===== config.mk =====
export PLATFORM = ihp-sg13g2
export DESIGN_NAME = pb_eoc_reporter
export DESIGN_NICKNAME = d
export VERILOG_FILES = /design/src/rtl/pb_eoc_reporter.sv
export SDC_FILE = /design/constraint.sdc
export NUM_CORES = 1
export LEC_CHECK = 0
export ABC_CLOCK_PERIOD_IN_PS = 920
export BUFFER_PORTS_ARGS = -buffer_cell sg13g2_buf_2
export CELL_PAD_IN_SITES_DETAIL_PLACEMENT = 1
export CELL_PAD_IN_SITES_GLOBAL_PLACEMENT = 2
export CORE_UTILIZATION = 25
export DETAILED_ROUTE_END_ITERATION = 6
export PLACE_DENSITY_LB_ADDON = 0.2
export SETUP_SLACK_MARGIN = 0.1
export SLEW_MARGIN = 20
export SYNTH_ARGS = -nofsm -noshare
export SYNTH_HDL_FRONTEND = slang
export SYNTH_SLANG_ARGS = --single-unit

===== constraint.sdc =====
create_clock -name clk_i -period 0.92 [get_ports clk_i]
set_input_delay 0.138 -clock clk_i [delete_from_list [all_inputs] [get_ports clk_i]]
set_output_delay 0.138 -clock clk_i [all_outputs]
set_load 0.03 [all_outputs]

===== src/rtl/pb_eoc_reporter.sv =====
// -----------------------------------------------------------------------------
// pb_eoc_reporter
//
// End-of-computation reporter. Software writes a completion word to the EOC
// register; the first write with bit 0 set latches the exit code, raises a
// sticky eoc_o flag and (optionally) sends a 5-byte 8N1 frame on uart_tx_o:
// SyncByte followed by exit_code_o bytes, least significant byte first.
//
// Configuration macro: PB_EOC_UART_EN
//   defined   : UART TX state machine compiled in.
//   undefined : no TX logic, uart_tx_o tied high, STATUS.tx_busy reads 0.
//
// Parameters:
//   ClkDiv   - clock cycles per UART bit (>= 2)
//   SyncByte - first byte of every frame
//
// Ports:
//   clk_i        in   clock
//   rst_ni       in   asynchronous active-low reset
//   req_i        in   register request valid
//   we_i         in   1 = write, 0 = read
//   addr_i[3:0]  in   byte address, [3:2] selects the word
//   wdata_i[31:0]in   write data
//   gnt_o        out  grant (equal to req_i)
//   rvalid_o     out  response valid, one cycle after each grant
//   rdata_o[31:0]out  read data, 0 when no read response
//   eoc_o        out  sticky end-of-computation flag
//   exit_code_o  out  latched exit code (bit 31 always 0)
//   uart_tx_o    out  8N1 serial line, idle high
//
// Register map: 0x0 EOC (W), 0x4 STATUS (R), 0x8 EXIT (R), 0xC reserved.
// -----------------------------------------------------------------------------
module pb_eoc_reporter #(
    parameter int         ClkDiv   = 16,
    parameter logic [7:0] SyncByte = 8'hE0
) (
    input  logic        clk_i,
    input  logic        rst_ni,
    input  logic        req_i,
    input  logic        we_i,
    input  logic [3:0]  addr_i,
    input  logic [31:0] wdata_i,
    output logic        gnt_o,
    output logic        rvalid_o,
    output logic [31:0] rdata_o,
    output logic        eoc_o,
    output logic [31:0] exit_code_o,
    output logic        uart_tx_o
);

    logic        eoc_q, eoc_d;
    logic [31:0] exit_q, exit_d;
    logic        rvalid_q;
    logic [31:0] rdata_q, rdata_d;
    logic        tx_busy;
    logic        eoc_set;

    // Byte offset within a word carries no meaning for this block.
    logic unused_addr_bits;
    assign unused_addr_bits = ^addr_i[1:0];

    assign gnt_o = req_i;

    // Only the first qualifying EOC write wins; later ones are dropped.
    assign eoc_set = req_i & we_i & (addr_i[3:2] == 2'd0) & wdata_i[0] & ~eoc_q;

    always_comb begin
        eoc_d  = eoc_q;
        exit_d = exit_q;
        if (eoc_set) begin
            eoc_d  = 1'b1;
            exit_d = {1'b0, wdata_i[31:1]};
        end
    end

    // Read data is captured from the state seen in the request cycle.
    always_comb begin
        rdata_d = '0;
        if (req_i && !we_i) begin
            case (addr_i[3:2])
                2'd1:    rdata_d = {30'd0, tx_busy, eoc_q};
                2'd2:    rdata_d = exit_q;
                default: rdata_d = '0;
            endcase
        end
    end

    always_ff @(posedge clk_i or negedge rst_ni) begin
        if (!rst_ni) begin
            eoc_q    <= 1'b0;
            exit_q   <= '0;
            rvalid_q <= 1'b0;
            rdata_q  <= '0;
        end else begin
            eoc_q    <= eoc_d;
            exit_q   <= exit_d;
            rvalid_q <= req_i;
            rdata_q  <= rdata_d;
        end
    end

    assign eoc_o       = eoc_q;
    assign exit_code_o = exit_q;
    assign rvalid_o    = rvalid_q;
    assign rdata_o     = rdata_q;

`ifdef PB_EOC_UART_EN

    typedef enum logic [1:0] {
        S_IDLE,
        S_START,
        S_DATA,
        S_STOP
    } tx_state_e;

    localparam int DivW = $clog2(ClkDiv);

    tx_state_e        state_q, state_d;
    logic [DivW-1:0]  div_q, div_d;
    logic [2:0]       bit_q, bit_d;
    logic [2:0]       byte_q, byte_d;
    logic             tx_q, tx_d;
    logic             div_last;
    logic [7:0]       next_byte;

    assign div_last = (div_q == DivW'(ClkDiv - 1));

    // Next-state logic. Every non-idle state holds for ClkDiv cycles.
    always_comb begin
        state_d = state_q;
        div_d   = div_q;
        bit_d   = bit_q;
        byte_d  = byte_q;
        case (state_q)
            S_IDLE: begin
                div_d  = '0;
                bit_d  = '0;
                byte_d = '0;
                if (eoc_set) begin
                    state_d = S_START;
                end
            end
            S_START: begin
                if (div_last) begin
                    div_d   = '0;
                    bit_d   = '0;
                    state_d = S_DATA;
                end else begin
                    div_d = div_q + DivW'(1);
                end
            end
            S_DATA: begin
                if (div_last) begin
                    div_d = '0;
                    if (bit_q == 3'd7) begin
                        bit_d   = '0;
                        state_d = S_STOP;
                    end else begin
                        bit_d = bit_q + 3'd1;
                    end
                end else begin
                    div_d = div_q + DivW'(1);
                end
            end
            S_STOP: begin
                if (div_last) begin
                    div_d = '0;
                    if (byte_q == 3'd4) begin
                        byte_d  = '0;
                        state_d = S_IDLE;
                    end else begin
                        byte_d  = byte_q + 3'd1;
                        state_d = S_START;
                    end
                end else begin
                    div_d = div_q + DivW'(1);
                end
            end
            default: begin
                state_d = S_IDLE;
            end
        endcase
    end

    // Frame byte for the upcoming cycle; exit_q is already latched by the
    // time any data bit is sent.
    always_comb begin
        case (byte_d)
            3'd0:    next_byte = SyncByte;
            3'd1:    next_byte = exit_q[7:0];
            3'd2:    next_byte = exit_q[15:8];
            3'd3:    next_byte = exit_q[23:16];
            default: next_byte = exit_q[31:24];
        endcase
    end

    // Line level is derived from the next state and registered, so the
    // output flop changes together with the state and never glitches.
    always_comb begin
        case (state_d)
            S_START: tx_d = 1'b0;
            S_DATA:  tx_d = next_byte[bit_d];
            default: tx_d = 1'b1;
        endcase
    end

    always_ff @(posedge clk_i or negedge rst_ni) begin
        if (!rst_ni) begin
            state_q <= S_IDLE;
            div_q   <= '0;
            bit_q   <= '0;
            byte_q  <= '0;
            tx_q    <= 1'b1;
        end else begin
            state_q <= state_d;
            div_q   <= div_d;
            bit_q   <= bit_d;
            byte_q  <= byte_d;
            tx_q    <= tx_d;
        end
    end

    assign tx_busy   = (state_q != S_IDLE);
    assign uart_tx_o = tx_q;

`else

    // Without the transmitter the frame parameters have no consumer.
    logic unused_cfg;
    assign unused_cfg = ^{SyncByte, (ClkDiv > 1)};

    assign tx_busy   = 1'b0;
    assign uart_tx_o = 1'b1;

`endif

endmodule

===== ihp-sg13g2_excerpts/config.mk =====
# From ihp-sg13g2/config.mk (excerpt)
# A value set with ?= is a default, which the design's own settings replace.
export DONT_USE_CELLS += \
sg13g2_lgcp_1 \
sg13g2_sighold \
sg13g2_slgcp_1 \
sg13g2_dfrbp_2
export CORE_MARGIN ?= 17.5
export PLACE_DENSITY ?= 0.65
export MIN_ROUTING_LAYER    ?= Metal2
export MAX_ROUTING_LAYER    ?= Metal5

===== ihp-sg13g2_excerpts/tech.lef =====
# From ihp-sg13g2/lef/sg13g2_tech.lef (excerpt)
LAYER Metal2
  TYPE ROUTING ;
  DIRECTION VERTICAL ;
  PITCH 0.48 ;
  WIDTH 0.20 ;
END Metal2
LAYER Metal3
  TYPE ROUTING ;
  DIRECTION HORIZONTAL ;
  PITCH 0.42 ;
  WIDTH 0.20 ;
END Metal3
LAYER Metal4
  TYPE ROUTING ;
  DIRECTION VERTICAL ;
  PITCH 0.48 ;
  WIDTH 0.20 ;
END Metal4
LAYER Metal5
  TYPE ROUTING ;
  DIRECTION HORIZONTAL ;
  PITCH 0.42 ;
  WIDTH 0.20 ;
END Metal5
# From ihp-sg13g2/lef/sg13g2_stdcell.lef (excerpt)
SITE CoreSite
  CLASS CORE ;
  SIZE 0.48 BY 3.78 ;
END CoreSite

===== ihp-sg13g2_excerpts/setRC.tcl =====
# From ihp-sg13g2/setRC.tcl (excerpt)
# kohm/um and pF/um, for estimates until the routed wires are extracted.
set_layer_rc -layer Metal2 -resistance 2.53519E-03 -capacitance 1.69121E-04
set_layer_rc -layer Metal3 -resistance 1.54329E-03 -capacitance 1.82832E-04
set_layer_rc -layer Metal4 -resistance 6.31424E-04 -capacitance 1.66454E-04
set_layer_rc -layer Metal5 -resistance 6.84051E-04 -capacitance 8.57431E-05
set_wire_rc -signal -resistance 2.07259E-03 -capacitance 1.73072E-04
set_wire_rc -clock -resistance 2.48603E-03 -capacitance 1.44812E-04

===== ihp-sg13g2_excerpts/cells.lib =====
/* Parts of the Liberty data used for synthesis and timing (excerpt, values as in the source). It
   holds, for a selection of cell families, the type with the most total area after synthesis of run
   1. Some cells of the worst setup path after synthesis of run 1 are included. Delay tables are
   given for some arcs of that path, cut to the rows and columns near its slews and loads. Of an
   arc's conditions, only those that set its delay on the path are kept. Other cells, attributes and
   tables are omitted. */
/* ihp-sg13g2/lib/sg13g2_stdcell_typ_1p20V_25C.lib */
library (sg13g2_stdcell_typ_1p20V_25C) {
  delay_model : table_lookup;
  capacitive_load_unit (1,pf);
  leakage_power_unit : "1pW";
  time_unit : "1ns";
  voltage_unit : "1V";
  nom_temperature : 25;
  nom_voltage : 1.2;
  operating_conditions (sg13g2_stdcell_typ_1p20V_25C) {
    process : 1;
    temperature : 25;
    voltage : 1.2;
  }
  lu_table_template (TIMING_DELAY_7x7ds1) {
    variable_1 : input_net_transition;
    variable_2 : total_output_net_capacitance;
  }
  cell (sg13g2_and2_1) {
    area : 9.072;
    cell_leakage_power : 137.61;
    pin (X) {
      direction : "output";
      function : "(A*B)";
    }
    pin (A) {
      direction : "input";
      capacitance : 0.00254256;
      rise_capacitance : 0.00254437;
      fall_capacitance : 0.00254074;
    }
    pin (B) {
      direction : "input";
      capacitance : 0.00253612;
      rise_capacitance : 0.0025895;
      fall_capacitance : 0.00248274;
    }
  }
  cell (sg13g2_buf_8) {
    area : 23.5872;
    pin (X) {
      direction : "output";
      function : "A";
      timing () {
        related_pin : "A";
        timing_sense : positive_unate;
        timing_type : combinational;
        cell_rise (TIMING_DELAY_7x7ds1) {
          index_1 ("0.3294, 0.6408, 1.263");
          index_2 ("0.001, 0.1872");
          values ( \
            "0.153844, 0.234287", \
            "0.202884, 0.292883", \
            "0.269509, 0.377137" \
          );
        }
      }
    }
    pin (A) {
      direction : "input";
      capacitance : 0.00856578;
      rise_capacitance : 0.00870885;
      fall_capacitance : 0.00842272;
    }
  }
  cell (sg13g2_dfrbpq_1) {
    area : 48.9888;
    cell_leakage_power : 510.516;
    pin (Q) {
      direction : "output";
      function : "IQ";
    }
    pin (CLK) {
      direction : "input";
      capacitance : 0.00276968;
      rise_capacitance : 0.00296935;
      fall_capacitance : 0.00253673;
    }
    pin (D) {
      direction : "input";
      capacitance : 0.00141962;
      rise_capacitance : 0.00140953;
      fall_capacitance : 0.00142972;
    }
    pin (RESET_B) {
      direction : "input";
      capacitance : 0.00508666;
      rise_capacitance : 0.00509659;
      fall_capacitance : 0.00507838;
    }
    ff (IQ,IQN) {
      clear : "RESET_B'";
      clocked_on : "CLK";
      next_state : "D";
    }
  }
  cell (sg13g2_mux2_1) {
    area : 18.144;
    cell_leakage_power : 246.339;
    pin (X) {
      direction : "output";
      function : "(!S*A0)+(S*A1)";
      timing () {
        related_pin : "S";
        timing_sense : negative_unate;
        timing_type : combinational;
        when : "(A0 * !A1)";
        cell_fall (TIMING_DELAY_7x7ds1) {
          index_1 ("0.0186, 0.0966, 0.174");
          index_2 ("0.001, 0.0234, 0.039");
          values ( \
            "0.138607, 0.204684, 0.240811", \
            "0.171992, 0.237997, 0.274246", \
            "0.193266, 0.259153, 0.295551" \
          );
        }
      }
    }
    pin (A0) {
      direction : "input";
      capacitance : 0.00278055;
      rise_capacitance : 0.00282301;
      fall_capacitance : 0.00273808;
    }
    pin (A1) {
      direction : "input";
      capacitance : 0.00288461;
      rise_capacitance : 0.0029269;
      fall_capacitance : 0.00284232;
    }
    pin (S) {
      direction : "input";
      capacitance : 0.00505031;
      rise_capacitance : 0.00509659;
      fall_capacitance : 0.00500403;
    }
  }
  cell (sg13g2_nand2b_1) {
    area : 9.072;
    pin (Y) {
      direction : "output";
      function : "!(!A_N*B)";
      timing () {
        related_pin : "A_N";
        timing_sense : positive_unate;
        timing_type : combinational;
        cell_fall (TIMING_DELAY_7x7ds1) {
          index_1 ("0.0186, 0.0966, 0.174, 0.3294");
          index_2 ("0.001, 0.0234");
          values ( \
            "0.0626503, 0.158686", \
            "0.0948581, 0.191487", \
            "0.11484, 0.211766", \
            "0.142651, 0.240671" \
          );
        }
      }
    }
    pin (A_N) {
      direction : "input";
      capacitance : 0.00224218;
      rise_capacitance : 0.0022721;
      fall_capacitance : 0.00221226;
    }
    pin (B) {
      direction : "input";
      capacitance : 0.00302537;
      rise_capacitance : 0.00314371;
      fall_capacitance : 0.00290704;
    }
  }
  cell (sg13g2_nor4_2) {
    area : 21.7728;
    pin (Y) {
      direction : "output";
      function : "!(A+B+C+D)";
      timing () {
        related_pin : "D";
        timing_sense : negative_unate;
        timing_type : combinational;
        cell_rise (TIMING_DELAY_7x7ds1) {
          index_1 ("0.0186, 0.0966, 0.174");
          index_2 ("0.001, 0.0468");
          values ( \
            "0.0622659, 0.339914", \
            "0.0865372, 0.365531", \
            "0.10441, 0.392836" \
          );
        }
      }
    }
    pin (A) {
      direction : "input";
      capacitance : 0.00575888;
      rise_capacitance : 0.00569235;
      fall_capacitance : 0.0058254;
    }
    pin (B) {
      direction : "input";
      capacitance : 0.00571716;
      rise_capacitance : 0.00569981;
      fall_capacitance : 0.0057345;
    }
    pin (C) {
      direction : "input";
      capacitance : 0.00567206;
      rise_capacitance : 0.00570015;
      fall_capacitance : 0.00564397;
    }
    pin (D) {
      direction : "input";
      capacitance : 0.00553397;
      rise_capacitance : 0.00571868;
      fall_capacitance : 0.00534926;
    }
  }
}

# The excerpt's cells in the synthesized netlist of run 1
# synth_cell_usage
cell_type	n	total_area_um2
dfrbpq_1	64	3135.3
mux2_1	29	526.2
and2_1	30	272.2
buf_8	3	70.8
nor4_2	1	21.8
nand2b_1	2	18.1
other types (11)	18	172.4
total	147	4216.7

# Cell delays on the worst setup path before layout of run 1
# Ideal clock, no wire load.
# synth_path_start
kind	reg2reg
launch_clock_arrival_ns	0.0000
# synth_arcs
cell_type	arc	edges	input_slew_ns	fanout	load_pF	arc_delay_ns
dfrbpq_1	CLK->Q	rise->fall	0.0000	4	0.0375	0.2315
nand2b_1	A_N->Y	fall->fall	0.1207	1	0.0054	0.1199
nor4_2	D->Y	fall->rise	0.0485	5	0.0363	0.2860
buf_8	A->X	rise->rise	0.3585	10	0.0510	0.1803
mux2_1	S->X	rise->fall	0.0522	1	0.0014	0.1542
# synth_path_end
arrival_time_ns	0.9718
required_time_ns	0.7975
path_slack_ns	-0.1743

==> results of run 1 <==
layout by cell type (no fill, tap or decap), types with 10 or more instances in the layout:
| master | instances |
|---|---|
| buf_4 | 10 |
| dfrbpq_2 | 28 |
| dfrbpq_1 | 36 |
| buf_2 | 60 |
| buf_8 | 70 |
| and2_1 | 30 |
| dlygate4sd3_1 | 33 |
| mux2_1 | 29 |
| buf_1 | 38 |
kinds of logic (layout without fill, tap and decap cells):
group | Yosys count | after routing | share of synthesized area [%]
other cells | 2 | 3 | 0.344
simple gates | 38 | 38 | 8.65
mux | 31 | 31 | 13.4
compound gates | 1 | 1 | 0.215
buf+inv | 11 | 214 | 3.01
flops | 64 | 64 | 74.4
timing repair:
item / CTS / global route
pin swaps: 1 / 0
hold buffers: 33 / 0
setup buffers: 4 / 11
endpoints found under the setup margin: 38 / 75
resized for setup: 22 / 101
hold endpoints to repair: 33 / 0
metal layers:
metal	GRT usage, %	vias up
Metal1	-	935
Metal4	0	0
Metal5	0	-
Metal3	8.20	0
Metal2	11.8	745
stage by stage:
| stage | worst slack, ns | std cells | area (um2) | utilization (%) | setup TNS, ns |
|---|---|---|---|---|---|
| 2_1_floorplan | -0.132 | 148 | 4230 | - | -3.96 |
| 4_1_cts | -0.0260 | 340 | 6720 | 41.6 | -0.386 |
| 3_3_place_gp | -0.0677 | 271 | 5470 | 33.8 | -1.49 |
| 5_1_grt | -0.161 | 351 | 7400 | 45.8 | -4.19 |
| 6_report | -0.114 | 351 | 7400 | 45.8 | -2.72 |
| 3_5_place_dp | -0.0672 | 271 | 5470 | 33.8 | -1.53 |
area by class of cell:
type | instances | area [um2]
inverter | 1 | 5.44
clock buffer | 32 | 501
sequential | 64 | 3190
timing repair buffer | 181 | 2750
fill | 1012 | 8770
tie | 3 | 21.8
multi-input combinational | 70 | 940
report_power, final:
part           total [mW]  switching (mW)  internal [mW]
Combinational        1.98           0.751           1.23
Clock                2.31           0.820           1.49
Sequential           4.71           0.266           4.44
Total                9.00            1.84           7.17
sequential cells by signal (all words and copies together) (netlist names):
| name | count |
|---|---|
| rvalid_o | 1 |
| exit_code_o | 31 |
| eoc_o | 1 |
| rdata_o | 31 |
cells in the mapped netlist:
library cell	instances
a21oi_1	1
or2_2	1
nand2b_1	2
nor3_1	1
and2_1	30
nand3_1	1
dfrbpq_1	64
buf_8	3
buf_1	7
tiehi	1
nand3b_1	1
tielo	1
mux2_2	2
inv_1	1
nand2_2	1
nor4_2	1
mux2_1	29
worst min path at each step:
stage                     from           to  cells after the start
2_1_floorplan            req_i     rvalid_o                      0
3_3_place_gp   exit_code_o[10]  rdata_o[10]                      1
3_5_place_dp   exit_code_o[20]  rdata_o[20]                      1
4_1_cts              addr_i[3]   rdata_o[0]                      4
5_1_grt                 rst_ni     rvalid_o                      1
6_report                rst_ni     rvalid_o                      1
critical path, cell delays in order, from the launching register on:
cell	delay, ns
dfrbpq_2	0.18
nand2b_1	0.11
nor4_2	0.15
buf_1	0.14
buf_8	0.10
buf_16	0.08
mux2_1	0.16
==> reports/results.txt, run 1 <==
r2r setup slk: -0.11 ns
r2r endpoint: exit_code_o[20]
Lkg Pwr: 606 nW
Critical Path Source: eoc_o
post-synth top area share: 74.4%
Critical Path Fanout Max: 8
DRC Markers: 0
Root Buffer Master: buf_4
Slew Viols, Final: 0
max-fanout violation count: 1
P per Cell Area: 1220 nW/um2
cell count after synthesis: 147
Total Wirelength: 9840 um
I/O Pins: 108
CTS Buf Count: 17
Slew @ Worst Pin: 0.230 ns
Power, Total: 9.00 mW
Worst Setup EP: exit_code_o[20]
Worst Setup End Kind: register
fraction of layout cells with a size suffix above 1: 49.9%
setup repair after global routing missed its margin: true
classification of the worst setup path: reg -> reg
initial antenna violation count: 0
area leader, netlist: dfrbpq_1
flops & latches, synth: 64
die area: 27200 um2
first-pass GRT wire length: 13900 um
clock skew: 0.0100 ns
ant diodes: 0
CTS Buffer Depth: 2
Fmax: 967 MHz
Hold Path Class: in -> async
Avg WL per Cell: 28.0 um
Die Span X: 165 um
Final setup viols: 33
Setup WS post-layout: -0.114 ns
Clk Latency, worst-skew pair: 0.33 ns
largest net degree at the start of global routing: 17
uppermost routed layer: Metal3
H-tree depth: 4
initial drt markers: 44
Final Wtd Congestion: 0.545
synthesized cell area: 4220 um2
post-synth cell types: 17
vias in the first global route: 1900
Synth area leaders: dfrbpq_1 (74%), mux2_1 (12%), and2_1 (6.5%), buf_8 (1.7%), buf_1 (1.2%)
Syn. warnings: 1
initial core utilization: 26.1%
Via Count: 1680
routed length on Metal4: 0 um
Remaining Overflow, GRT: 0
Final Hold Viols: 0
Worst R2R Path Depth: 6
Clk pin slew, worst setup/hold paths: 0.03 ns
post-layout minimum cycle time: 1.03 ns
Synth Area per Inst: 28.7 um2
Synth-to-Final Area Change: 75.5%
CTS Sinks: 64
layout net count: 378
Final HPWL DP: 7050 um
CTS tree: done
num rows: 33
crit start category: register
PortBufs: 102
well tap count: 0
Metal3 wire length: 4380 um
Antenna Nets Post-Route: 0
peak supply drop: 9150 uV
relative slew slack: 90.8%
Crit path arrival time: 1.25 ns
die height: 165 um
First-pass DRT Iterations: 3
Max Cap Viol: 0
Metal2 wire length: 5460 um
Critical R2R Launch: eoc_o
Final period util: 112%
worst path required time: 1.13 ns
violated checks: fanout limit, setup timing
floorplan core area: 16200 um2
drt via density: 4.79
Seq/Total Area, Yosys: 74.4%
gr usage total: 4.91%
Min Hold Slack: 0.0581 ns
outcome: complete, but fails checks
Note: power is estimated with default switching activity, not from simulation.
==> inputs of run 2 (changes only) <==
--- a/config.mk
+++ b/config.mk
@@ -9,7 +9,7 @@
 export BUFFER_PORTS_ARGS = -buffer_cell sg13g2_buf_2
 export CELL_PAD_IN_SITES_DETAIL_PLACEMENT = 1
 export CELL_PAD_IN_SITES_GLOBAL_PLACEMENT = 2
-export CORE_UTILIZATION = 25
+export CORE_UTILIZATION = 30
 export DETAILED_ROUTE_END_ITERATION = 6
 export PLACE_DENSITY_LB_ADDON = 0.2
 export SETUP_SLACK_MARGIN = 0.1
==> reports/results.txt, run 2 (synthesized netlist as in run 1, its figures left out) <==
initial antenna violation count: 0 (unchanged)
Lkg Pwr: 441 nW (-27%)
First-pass DRT Iterations: 4 (+1)
Slew @ Worst Pin: 0.234 ns (+0.00362 ns)
die height: 154 um (-6.9%)
initial core utilization: 31.5% (+5.4 points)
leading cell type in the layout, fill and taps excluded: buf_2
placed insts: 273 (+0.74%)
post-layout minimum cycle time: 0.935 ns (-0.0991 ns)
crit start category: register
Worst Setup End Kind: register
Synth-to-Final Area Change: 70.1%
Remaining Overflow, GRT: 0 (unchanged)
worst path required time: 1.13 ns (about the same)
CTS Sinks: 64 (unchanged)
Multi-input gate area: 940 um2 (unchanged)
Crit path buffers/inverters: 3 (unchanged)
Final Hold Viols: 0 (unchanged)
Root Buffer Master: buf_4
I/O Pins: 108 (unchanged)
num rows: 30 (-9.1%)
Clk pin slew, worst setup/hold paths: 0.03 ns (about the same)
Reg area: 3190 um2 (+0.17%)
Die Span X: 154 um (-6.9%)
first-pass GRT wire length: 14400 um (+3.8%)
setup repair after global routing missed its margin: true
Clk Latency, worst-skew pair: 0.33 ns (about the same)
Final period util: 102% (-11 points)
vias in the first global route: 1955 (+2.9%)
violated checks: fanout limit, setup timing
H-tree depth: 4 (unchanged)
Final setup viols: 12 (-64%)
fin cells: 349 (-0.57%)
layout net count: 376 (-0.53%)
Min Hold Slack: 0.0586 ns (+0.000468 ns)
Via Count: 1650 (-1.8%)
ant diodes: 0 (unchanged)
most frequent cells in the layout: buf_2 (74), buf_8 (57), buf_1 (39)
Fmax: 1070 MHz (+11%)
Slew Viols, Final: 0 (unchanged)
DRC Markers: 0 (unchanged)
CP top delay family: buffers and inverters
Final HPWL DP: 6930 um (-1.7%)
Final Wtd Congestion: 0.548 (+0.55%)
clock skew: 0.00517 ns (-0.00484 ns)
Metal3 wire length: 4260 um (-2.8%)
gr usage total: 5.77% (+0.86 points)
peak supply drop: 10000 uV (+9.3%)
PortBufs: 102 (unchanged)
classification of the worst setup path: reg -> reg
Metal2 wire length: 5560 um (+1.9%)
Max Cap Viol: 0 (unchanged)
initial drt markers: 73 (+66%)
die area: 23600 um2 (-13%)
Total Wirelength: 9830 um (-0.16%)
P per Cell Area: 1250 nW/um2 (+2.4%)
worst-path cell chain: nand2b_1 > nor4_2 > buf_2 > buf_8 > buf_16 > mux2_1
well tap count: 0 (unchanged)
critical path's largest stage delay: 0.18 ns (about the same)
Antenna Nets Post-Route: 0 (unchanged)
routed length on Metal4: 0 um (unchanged)
Fin Setup TNS: -0.0724 ns (+2.65 ns)
outcome: complete, but fails checks
Post-DP Area: 5410 um2 (-1.2%)
Critical Path Fanout Max: 8 (unchanged)
Setup WS post-layout: -0.0150 ns (+0.0991 ns)
drt via density: 4.73 (-1.2%)
CTS Buffer Depth: 2 (unchanged)
Avg WL per Cell: 28.2 um (+0.41%)
CP max stage cell: dfrbpq_2
Hold Path Class: in -> reg
largest net degree at the start of global routing: 17 (unchanged)
Crit path arrival time: 1.15 ns (-0.10 ns)
CTS tree: done
relative slew slack: 90.7% (-0.14 points)
fill cell count: 798 (-21%)
fraction of layout cells with a size suffix above 1: 50.4% (+0.57 points)
floorplan core area: 13400 um2 (-17%)
max-fanout violation count: 1 (unchanged)
final standard cell area without fillers: 7170 um2 (-3.1%)
Power, Total: 8.94 mW (-0.75%)
CTS Buf Count: 17 (unchanged)
==> run 2: changes by cell type in the layout (fill, tap and decap cells not counted) <==
cell	previous run	this run
dlygate4sd3_1	33	32
buf_4	10	7
buf_2	60	74
dfrbpq_1	36	33
buf_8	70	57
dfrbpq_2	28	31
buf_1	38	39
==> run 2: path summary, 6_finish.rpt <==
| check | startpoint | to | slack (ns) | cells after the start |
|---|---|---|---|---|
| hold / removal | req_i | rdata_o[0] | 0.06 | 4 |
| hold reg to reg | exit_code_o[24] | rdata_o[24] | 0.29 | 1 |
| setup / recovery | eoc_o | exit_code_o[22] | -0.02 | 6 |
| min in group asynchronous | rst_ni | rdata_o[21] | 0.11 | 2 |
| max in group asynchronous | rst_ni | rdata_o[18] | 0.57 | 3 |
| setup reg to reg | eoc_o | exit_code_o[22] | -0.02 | 6 |
==> run 2: report_power, final <==
part           switching (mW)  internal (mW)
Sequential              0.275           4.46
Combinational           0.718           1.16
Clock                   0.829           1.49
==> run 2: timing repair <==
action | in CTS | in global routing
pin swaps | 1 | 0
setup buffers | 8 | 4
setup endpoints to repair | 36 | 71
resized for setup | 12 | 101
hold buffers | 31 | 1
endpoints found under the hold margin | 31 | 1
gates cloned | 0 | 0
==> run 2: cell type report <==
class | count | area share, %
inverters | 1 | 0.0759
tie cells | 3 | 0.304
clock buffers | 32 | 6.98
repair buffers | 179 | 35.0
multi-input cells | 70 | 13.1
flip-flops and latches | 64 | 44.5
==> run 2: routing by layer <==
layer	track usage [%]	vias to the layer above
Metal5	0	-
Metal4	0	0
Metal3	9.36	2
Metal2	14.3	724
Metal1	-	924
==> run 2: tightest hold or removal path, stage by stage <==
cell	delay (ns)
buf_2	0.07
nand2b_1	0.05
buf_1	0.07
a21oi_1	0.03
==> run 2: metrics by stage <==
stage,utilization (%),setup slack (ns)
2_1_floorplan,-,-0.132
3_3_place_gp,40.4,-0.0470
3_5_place_dp,40.4,-0.0610
4_1_cts,49.1,-0.0139
5_1_grt,53.6,-0.0782
6_report,53.6,-0.0150
==> inputs of run 3 (changes only) <==
--- a/config.mk
+++ b/config.mk
@@ -12,6 +12,7 @@
 export CORE_UTILIZATION = 30
 export DETAILED_ROUTE_END_ITERATION = 6
 export PLACE_DENSITY_LB_ADDON = 0.2
+export RECOVER_POWER = 100
 export SETUP_SLACK_MARGIN = 0.1
 export SLEW_MARGIN = 20
 export SYNTH_ARGS = -nofsm -noshare
==> reports/results.txt, run 3 (synthesized netlist as in run 1, its figures left out) <==
Multi-input gate area: 940 um2 (unchanged)
CTS Buffer Depth: 2 (unchanged)
Worst Setup End Kind: register
Root Buffer Master: buf_4
P per Cell Area: 1250 nW/um2 (+0.67%)
Final period util: 101% (-0.18 points)
most frequent cells in the layout: buf_2 (62), buf_8 (55), buf_1 (54)
Metal2 wire length: 5550 um (-0.32%)
CTS Buf Count: 17 (unchanged)
largest net degree at the start of global routing: 17 (unchanged)
initial drt markers: 62 (-15%)
layer with the highest usage: Metal2
worst hold endpoint: rdata_o[0]
PortBufs: 102 (unchanged)
Metal3 wire length: 4250 um (-0.33%)
routing usage on Metal4: 0% (unchanged)
grt Metal3 use: 9.36% (unchanged)
Hold Path Origin: req_i
Final Hold Viols: 0 (unchanged)
max-fanout violation count: 1 (unchanged)
num rows: 30 (unchanged)
initial antenna violation count: 0 (unchanged)
vias in the first global route: 1955 (unchanged)
peak supply drop: 10000 uV (about the same)
drt via density: 4.72 (-0.24%)
gr usage total: 5.77% (unchanged)
classification of the worst setup path: reg -> reg
Final setup viols: 12 (unchanged)
layout net count: 376 (unchanged)
worst path required time: 1.13 ns (about the same)
Remaining Overflow, GRT: 0 (unchanged)
outcome: complete, but fails checks
setup repair after global routing missed its margin: true
hold path depth: 4 (unchanged)
Critical R2R Launch: eoc_o
initial core utilization: 31.5% (unchanged)
relative slew slack: 90.3% (-0.33 points)
Setup WS post-layout: -0.0133 ns (+0.00170 ns)
H-tree depth: 4 (unchanged)
ant diodes: 0 (unchanged)
post-place setup slack: -0.0610 ns (unchanged)
Final HPWL DP: 6930 um (unchanged)
CTS tree: done
r2r setup slk: -0.01 ns (about the same)
die height: 154 um (unchanged)
Avg WL per Cell: 28.1 um (-0.35%)
Metal2 Use GR: 14.3% (unchanged)
Fin Setup TNS: -0.0634 ns (+0.00901 ns)
First-pass DRT Iterations: 4 (unchanged)
Fmax: 1070 MHz (+0.18%)
Critical Path Fanout Max: 8 (unchanged)
well tap count: 0 (unchanged)
fraction of layout cells with a size suffix above 1: 45.8% (-4.6 points)
Slew @ Worst Pin: 0.242 ns (+0.00825 ns)
CTS Sinks: 64 (unchanged)
Clk Latency, worst-skew pair: 0.33 ns (about the same)
Worst R2R Path Depth: 6 (unchanged)
Slew Viols, Final: 0 (unchanged)
Die Span X: 154 um (unchanged)
clock skew: 0.00515 ns (-0.0000212 ns)
Antenna Nets Post-Route: 0 (unchanged)
die area: 23600 um2 (unchanged)
Max Cap Viol: 0 (unchanged)
r2r endpoint: exit_code_o[22]
Total Wirelength: 9790 um (-0.35%)
violated checks: fanout limit, setup timing
Lkg Pwr: 443 nW (+0.33%)
Clk pin slew, worst setup/hold paths: 0.03 ns (about the same)
Crit path arrival time: 1.15 ns (about the same)
Final Wtd Congestion: 0.548 (unchanged)
I/O Pins: 108 (unchanged)
DRC Markers: 0 (unchanged)
first-pass GRT wire length: 14400 um (unchanged)
post-layout minimum cycle time: 0.933 ns (-0.00170 ns)
Via Count: 1646 (-0.24%)
routed length on Metal4: 0 um (unchanged)
crit start category: register
Synth-to-Final Area Change: 68.6%
fill cell count: 804 (+0.75%)
floorplan core area: 13400 um2 (unchanged)
Reg area: 3190 um2 (about the same)
Hold Path Class: in -> reg
leading cell type in the layout, fill and taps excluded: buf_2
## run 3: routing by layer
metal,vias to the layer above,share of wire (%)
Metal3,0,43
Metal2,722,57
Metal5,-,0
Metal4,0,0
Metal1,924,-
## run 3: power by group
| part | internal, mW | switching (mW) | total, mW |
|---|---|---|---|
| registers | 4.46 | 0.275 | 4.73 |
| logic | 1.15 | 0.716 | 1.87 |
| clock network | 1.49 | 0.826 | 2.32 |
## run 3: metrics by stage
stage          area, um2  total power [mW]  std cells  utilization (%)  hold slack [ns]
5_1_grt             7110              9.29        349             53.1           0.0640
2_1_floorplan       4230              5.26        148                -            0.170
3_3_place_gp        5410              5.82        273             40.4            0.275
3_5_place_dp        5410              5.84        273             40.4            0.277
4_1_cts             6570              8.34        344             49.1          0.00340
6_report            7110              8.92        349             53.1           0.0590
## run 3: area by class of cell
cell class | count | area share, %
clock buffers | 32 | 7.04
inverters | 1 | 0.0766
multi-input cells | 70 | 13.2
flip-flops and latches | 64 | 44.9
tie cells | 3 | 0.306
repair buffers | 179 | 34.5
## run 3: how the worst max path moves through the flow
stage	from	to	slack, ns	cells past startpoint
after floorplan	eoc_o	exit_code_o[10]	-0.13	4
after global placement	req_i	exit_code_o[19]	-0.05	6
after detailed placement	req_i	exit_code_o[18]	-0.06	6
after CTS	eoc_o	exit_code_o[18]	-0.01	6
after global routing	eoc_o	exit_code_o[22]	-0.08	6
final	eoc_o	exit_code_o[22]	-0.01	6
## run 3: what timing repair did
| action | in CTS | in global routing |
|---|---|---|
| hold buffers | 31 | 1 |
| setup buffers | 8 | 4 |
| hold endpoints to repair | 31 | 1 |
| resized for setup | 12 | 101 |
| setup endpoints to repair | 36 | 71 |
| pin swaps | 1 | 0 |
## run 3: worst max-delay path, stage by stage, from the launching register on
cell and delay [ns]:
dfrbpq_2 0.18, nand2b_1 0.09, nor4_2 0.11, buf_2 0.11
buf_8 0.09, buf_16 0.08, mux2_1 0.16
